`src/rtl/aes_axis_block_packer.sv`:
```
// Packs a 32-bit AXI-Stream byte stream into 128-bit blocks for the AES-256 CTR core.
// Optional PKCS#7 padding with an extra pad block is enabled by defining AES_PACK_PKCS7_EN.
module aes_axis_block_packer #(
    parameter int         CNT_W    = 32,
    parameter logic [7:0] PAD_BYTE = 8'h00
) (
    input  logic               clk,
    input  logic               rst,
    input  logic               s_axis_tvalid,
    output logic               s_axis_tready,
    input  logic [31:0]        s_axis_tdata,
    input  logic [3:0]         s_axis_tkeep,
    input  logic               s_axis_tlast,
    output logic               m_axis_tvalid,
    input  logic               m_axis_tready,
    output logic [127:0]       m_axis_tdata,
    output logic [15:0]        m_axis_tkeep,
    output logic               m_axis_tlast,
    output logic [CNT_W-1:0]   block_count,
    output logic               err_tkeep
);

    typedef enum logic {ST_ACC = 1'b0, ST_PAD = 1'b1} state_t;

    state_t                state_reg, state_next;
    logic [1:0]            wcnt_reg;
    logic [3:0][31:0]      acc_data_reg;
    logic [3:0][3:0]       acc_keep_reg;
    logic                  m_valid_reg;
    logic [127:0]          m_data_reg;
    logic [15:0]           m_keep_reg;
    logic                  m_last_reg;
    logic [CNT_W-1:0]      count_reg;
    logic                  err_reg;

    logic                  out_free, accept, close, pad_load, go_pad, block_last, keep_bad;
    logic [1:0]            lane_sel;
    logic [3:0][31:0]      merged_data;
    logic [3:0][3:0]       merged_keep;
    logic [127:0]          data_flat, fill_data;
    logic [15:0]           keep_flat;
    logic [7:0]            pad_value;

    assign lane_sel      = 2'd3 - wcnt_reg;
    assign out_free      = !m_valid_reg || m_axis_tready;
    assign s_axis_tready = (state_reg == ST_ACC) && out_free;
    assign accept        = s_axis_tvalid && s_axis_tready;
    assign close         = accept && (s_axis_tlast || wcnt_reg == 2'd3);
    assign pad_load      = (state_reg == ST_PAD) && out_free;

    // Lanes above the write lane were filled earlier; lanes below it are still empty.
    genvar gi;
    generate
        for (gi = 0; gi < 4; gi++) begin : g_lane
            localparam logic [1:0] LANE = 2'(gi);
            assign merged_keep[gi] = (LANE == lane_sel) ? s_axis_tkeep :
                                     (LANE > lane_sel)  ? acc_keep_reg[gi] : 4'h0;
            assign merged_data[gi] = (LANE == lane_sel) ? s_axis_tdata : acc_data_reg[gi];
        end
    endgenerate

    assign keep_flat = merged_keep;
    assign data_flat = merged_data;

    generate
        for (gi = 0; gi < 16; gi++) begin : g_byte
            assign fill_data[gi*8 +: 8] = keep_flat[gi] ? data_flat[gi*8 +: 8] : pad_value;
        end
    endgenerate

`ifdef AES_PACK_PKCS7_EN
    // Every unkept byte carries the pad length; a full last block defers tlast to the pad block.
    assign pad_value  = 8'd16 - 8'($countones(keep_flat));
    assign go_pad     = close && s_axis_tlast && (keep_flat == 16'hFFFF);
    assign block_last = s_axis_tlast && !go_pad;
`else
    assign pad_value  = PAD_BYTE;
    assign go_pad     = 1'b0;
    assign block_last = s_axis_tlast;
`endif

    always_comb begin
        keep_bad = 1'b0;
        if (s_axis_tlast) begin
            case (s_axis_tkeep)
                4'hF, 4'hE, 4'hC, 4'h8, 4'h0: keep_bad = 1'b0;
                default:                      keep_bad = 1'b1;
            endcase
        end else begin
            keep_bad = (s_axis_tkeep != 4'hF);
        end
    end

    always_comb begin
        state_next = state_reg;
        case (state_reg)
            ST_ACC:  if (go_pad) state_next = ST_PAD;
            ST_PAD:  if (pad_load) state_next = ST_ACC;
            default: state_next = ST_ACC;
        endcase
    end

    always_ff @(posedge clk or posedge rst) begin
        if (rst) begin
            state_reg <= ST_ACC;
        end else begin
            state_reg <= state_next;
        end
    end

    always_ff @(posedge clk or posedge rst) begin
        if (rst) begin
            wcnt_reg     <= 2'd0;
            acc_data_reg <= '0;
            acc_keep_reg <= '0;
        end else if (accept) begin
            acc_data_reg[lane_sel] <= s_axis_tdata;
            acc_keep_reg[lane_sel] <= s_axis_tkeep;
            wcnt_reg               <= close ? 2'd0 : wcnt_reg + 2'd1;
        end
    end

    always_ff @(posedge clk or posedge rst) begin
        if (rst) begin
            m_valid_reg <= 1'b0;
            m_data_reg  <= '0;
            m_keep_reg  <= '0;
            m_last_reg  <= 1'b0;
        end else if (close) begin
            m_valid_reg <= 1'b1;
            m_data_reg  <= fill_data;
            m_keep_reg  <= keep_flat;
            m_last_reg  <= block_last;
        end else if (pad_load) begin
            m_valid_reg <= 1'b1;
            m_data_reg  <= {16{8'h10}};
            m_keep_reg  <= 16'h0000;
            m_last_reg  <= 1'b1;
        end else if (m_axis_tready) begin
            m_valid_reg <= 1'b0;
        end
    end

    always_ff @(posedge clk or posedge rst) begin
        if (rst) begin
            count_reg <= '0;
            err_reg   <= 1'b0;
        end else begin
            if (m_valid_reg && m_axis_tready) count_reg <= count_reg + CNT_W'(1);
            if (accept && keep_bad)           err_reg   <= 1'b1;
        end
    end

    assign m_axis_tvalid = m_valid_reg;
    assign m_axis_tdata  = m_data_reg;
    assign m_axis_tkeep  = m_keep_reg;
    assign m_axis_tlast  = m_last_reg;
    assign block_count   = count_reg;
    assign err_tkeep     = err_reg;

endmodule

```
`config.mk`:
```
export PLATFORM = ihp-sg13g2
export DESIGN_NAME = aes_axis_block_packer
export DESIGN_NICKNAME = d
export VERILOG_FILES = /design/src/rtl/aes_axis_block_packer.sv
export SDC_FILE = /design/constraint.sdc
export NUM_CORES = 1
export LEC_CHECK = 0
export ABC_AREA = 1
export BUFFER_PORTS_ARGS = -buffer_cell sg13g2_buf_2
export CAP_MARGIN = 40
export CORE_UTILIZATION = 50
export DETAILED_ROUTE_END_ITERATION = 8
export PLACE_DENSITY = 0.76
export RECOVER_POWER = 100
export SKIP_CTS_REPAIR_TIMING = 1
export SYNTH_ARGS = -nofsm -noshare
export SYNTH_HDL_FRONTEND = slang
export SYNTH_SLANG_ARGS = --single-unit
```
`constraint.sdc`:
```
create_clock -name clk -period 7.45 [get_ports clk]
set_clock_uncertainty 0.2 [all_clocks]
set_input_delay 0 -clock clk [delete_from_list [all_inputs] [get_ports clk]]
set_output_delay 0 -clock clk [all_outputs]
set_load 0.02 [all_outputs]
```
==> run metrics <==
CP Capture Type=flip-flop; n_diodes=0; Sink Count=290; worst hold slack=0.00130 ns; Max FO, Critical Path=8; final setup violation count=0; final worst-path cycle share=0.342; 1st-iter DRT viols=611; Largest register FFs=128; most frequent cells in the layout=nand2_1, o21ai_1, buf_1; synth warn=1; FMAX=393 MHz; Worst Reg-to-Reg Cells=15; first-pass GRT wire length=74.8 mm; fin worst setup slack=4.90 ns; die height=252 um; via count=10819; crit path launch type=flip-flop; vias in the first global route=10908; clock latency on the worst-skew pair=0.31 ns; Die X=252 um; RSZ-0062 raised after global routing=false; Core ar.=45700 um^2; maximum resistive drop on vdd=2.89 mV; prevailing post-synth register cell=dfrbpq_1; status=completed; HPWL Detailed=37.7 mm; Slew Limit Fails=0; total CTS buffers=46; Relative slew margins=0.824; Post-Route WL=49.6 mm; drt first pass iters=4; count of state elements after synthesis=290; gr usage total=0.0998; Worst-Margin Slew=0.441 ns; DR WL/cell=27.1 um; hold path depth=3; root buffer cell=buf_8; Initial Util=0.514; Final Hold Viols=0; max cap viols=0; I/O pin cnt=221; setup_tns=0 ns; Die ar.=63400 um^2; max-fanout violation count=0; TAP cells=0; Critical Path AT=2.51 ns; Finished Layout Cells=1832; most common cell after layout, fill and taps aside=nand2_1; sequential area share after synthesis=0.605; CTS tree=built; row cnt=56; Pwr per Cell Area=188 nW/um^2; post-layout util=0.615; pre-CTS setup slack=5.21 ns; PortBufs=220; area post-placement=25700 um^2; Period minus WS final=2.55 ns; drt drc=0; share of layout cells above drive strength 1=0.0535; H-tree levels=3; Critical Path RT=7.41 ns; reg-to-reg slack, setup=4.90 ns; initial antenna violation count=0; Cells after Synth=1453; nets@finish=1871; Leakage=1270 nW; Cell Area, Synth=23500 um^2; CTS clock-pin slew for the worst setup and hold paths=0.03 ns; Routed Antenna Nets=0; GRT overflow=0; Vias/cell=5.91; Cell variety after synth=27; Layout area overhead=19.8%; largest net degree at the start of global routing=9; Post-Syn Area per Cell=16.2 um^2; clock buffer depth=3; Setup CP Type=flip-flop to flip-flop; overall power=5.28 mW; Hold WC Path Type=input port to flip-flop; finished layout cell area=28100 um^2; gpl congestion=0.511; placed instance count=1738; syn nets=1494
-- final timing paths --
check,start,end
worst max-delay path,m_axis_tvalid,m_axis_tdata[83]
min in group asynchronous,rst,m_axis_tkeep[3]
worst min-delay path,m_axis_tready,state_reg
worst max register to register,m_axis_tvalid,m_axis_tdata[83]
max in group asynchronous,rst,block_count[18]
worst min register to register,m_axis_tdata[23],m_axis_tdata[23]
-- final cells by class --
type                    instances  area, um^2
clock buffers                  50        2070
fillers                      2365       17600
inverters                     256        1410
multi-input cells             840        7100
flip-flops and latches        290       14200
repair buffers                396        3350
-- kinds of logic (layout without fill, tap and decap cells) --
kind of cell | count (synthesis) | count (layout) | synth area share
and+or+nand+nor | 431 | 431 | 0.139
AOI/OAI and AO/OA | 387 | 387 | 0.152
buffers and inverters | 323 | 702 | 0.0903
DFF | 290 | 290 | 0.605
xor gates and xnor gates | 22 | 22 | 0.0136
-- power by group --
group	internal, mW	switching [mW]
sequential	2.78	0.139
combinational	0.330	0.688
clock	0.885	0.457
-- critical path: stages, from the launching register on --
cell and delay, ns:
dfrbpq_1 0.19, inv_1 0.05, nor2_1 0.08, nor2_1 0.08, nand2_1 0.14, nor2_1 0.08
nor2_1 0.30, inv_8 0.07, nor2_1 0.17, inv_4 0.06, buf_1 0.18, buf_1 0.20
buf_1 0.16, buf_1 0.14, buf_1 0.17, o21ai_1 0.14
-- layer usage --
layer | GRT usage | wire (um) | vias up
Metal3 | 0.153 | 21000 | 196
Metal4 | 0.00336 | 1440 | 2
Metal1 | - | - | 5539
Metal2 | 0.253 | 27200 | 5082
Metal5 | 0 | 3 | -
-- cells in the mapped netlist, types with 11 or more instances --
master	instances	area (um^2)
inv_1	252	1370
xnor2_1	14	203
buf_8	11	259
a21o_1	17	216
a21oi_1	12	109
buf_2	18	163
dfrbpq_1	290	14200
o21ai_1	353	3200
nand3_1	13	118
buf_1	37	269
nand2_1	368	2670
nor2_1	19	138
Power figures use the tool's default switching activity.
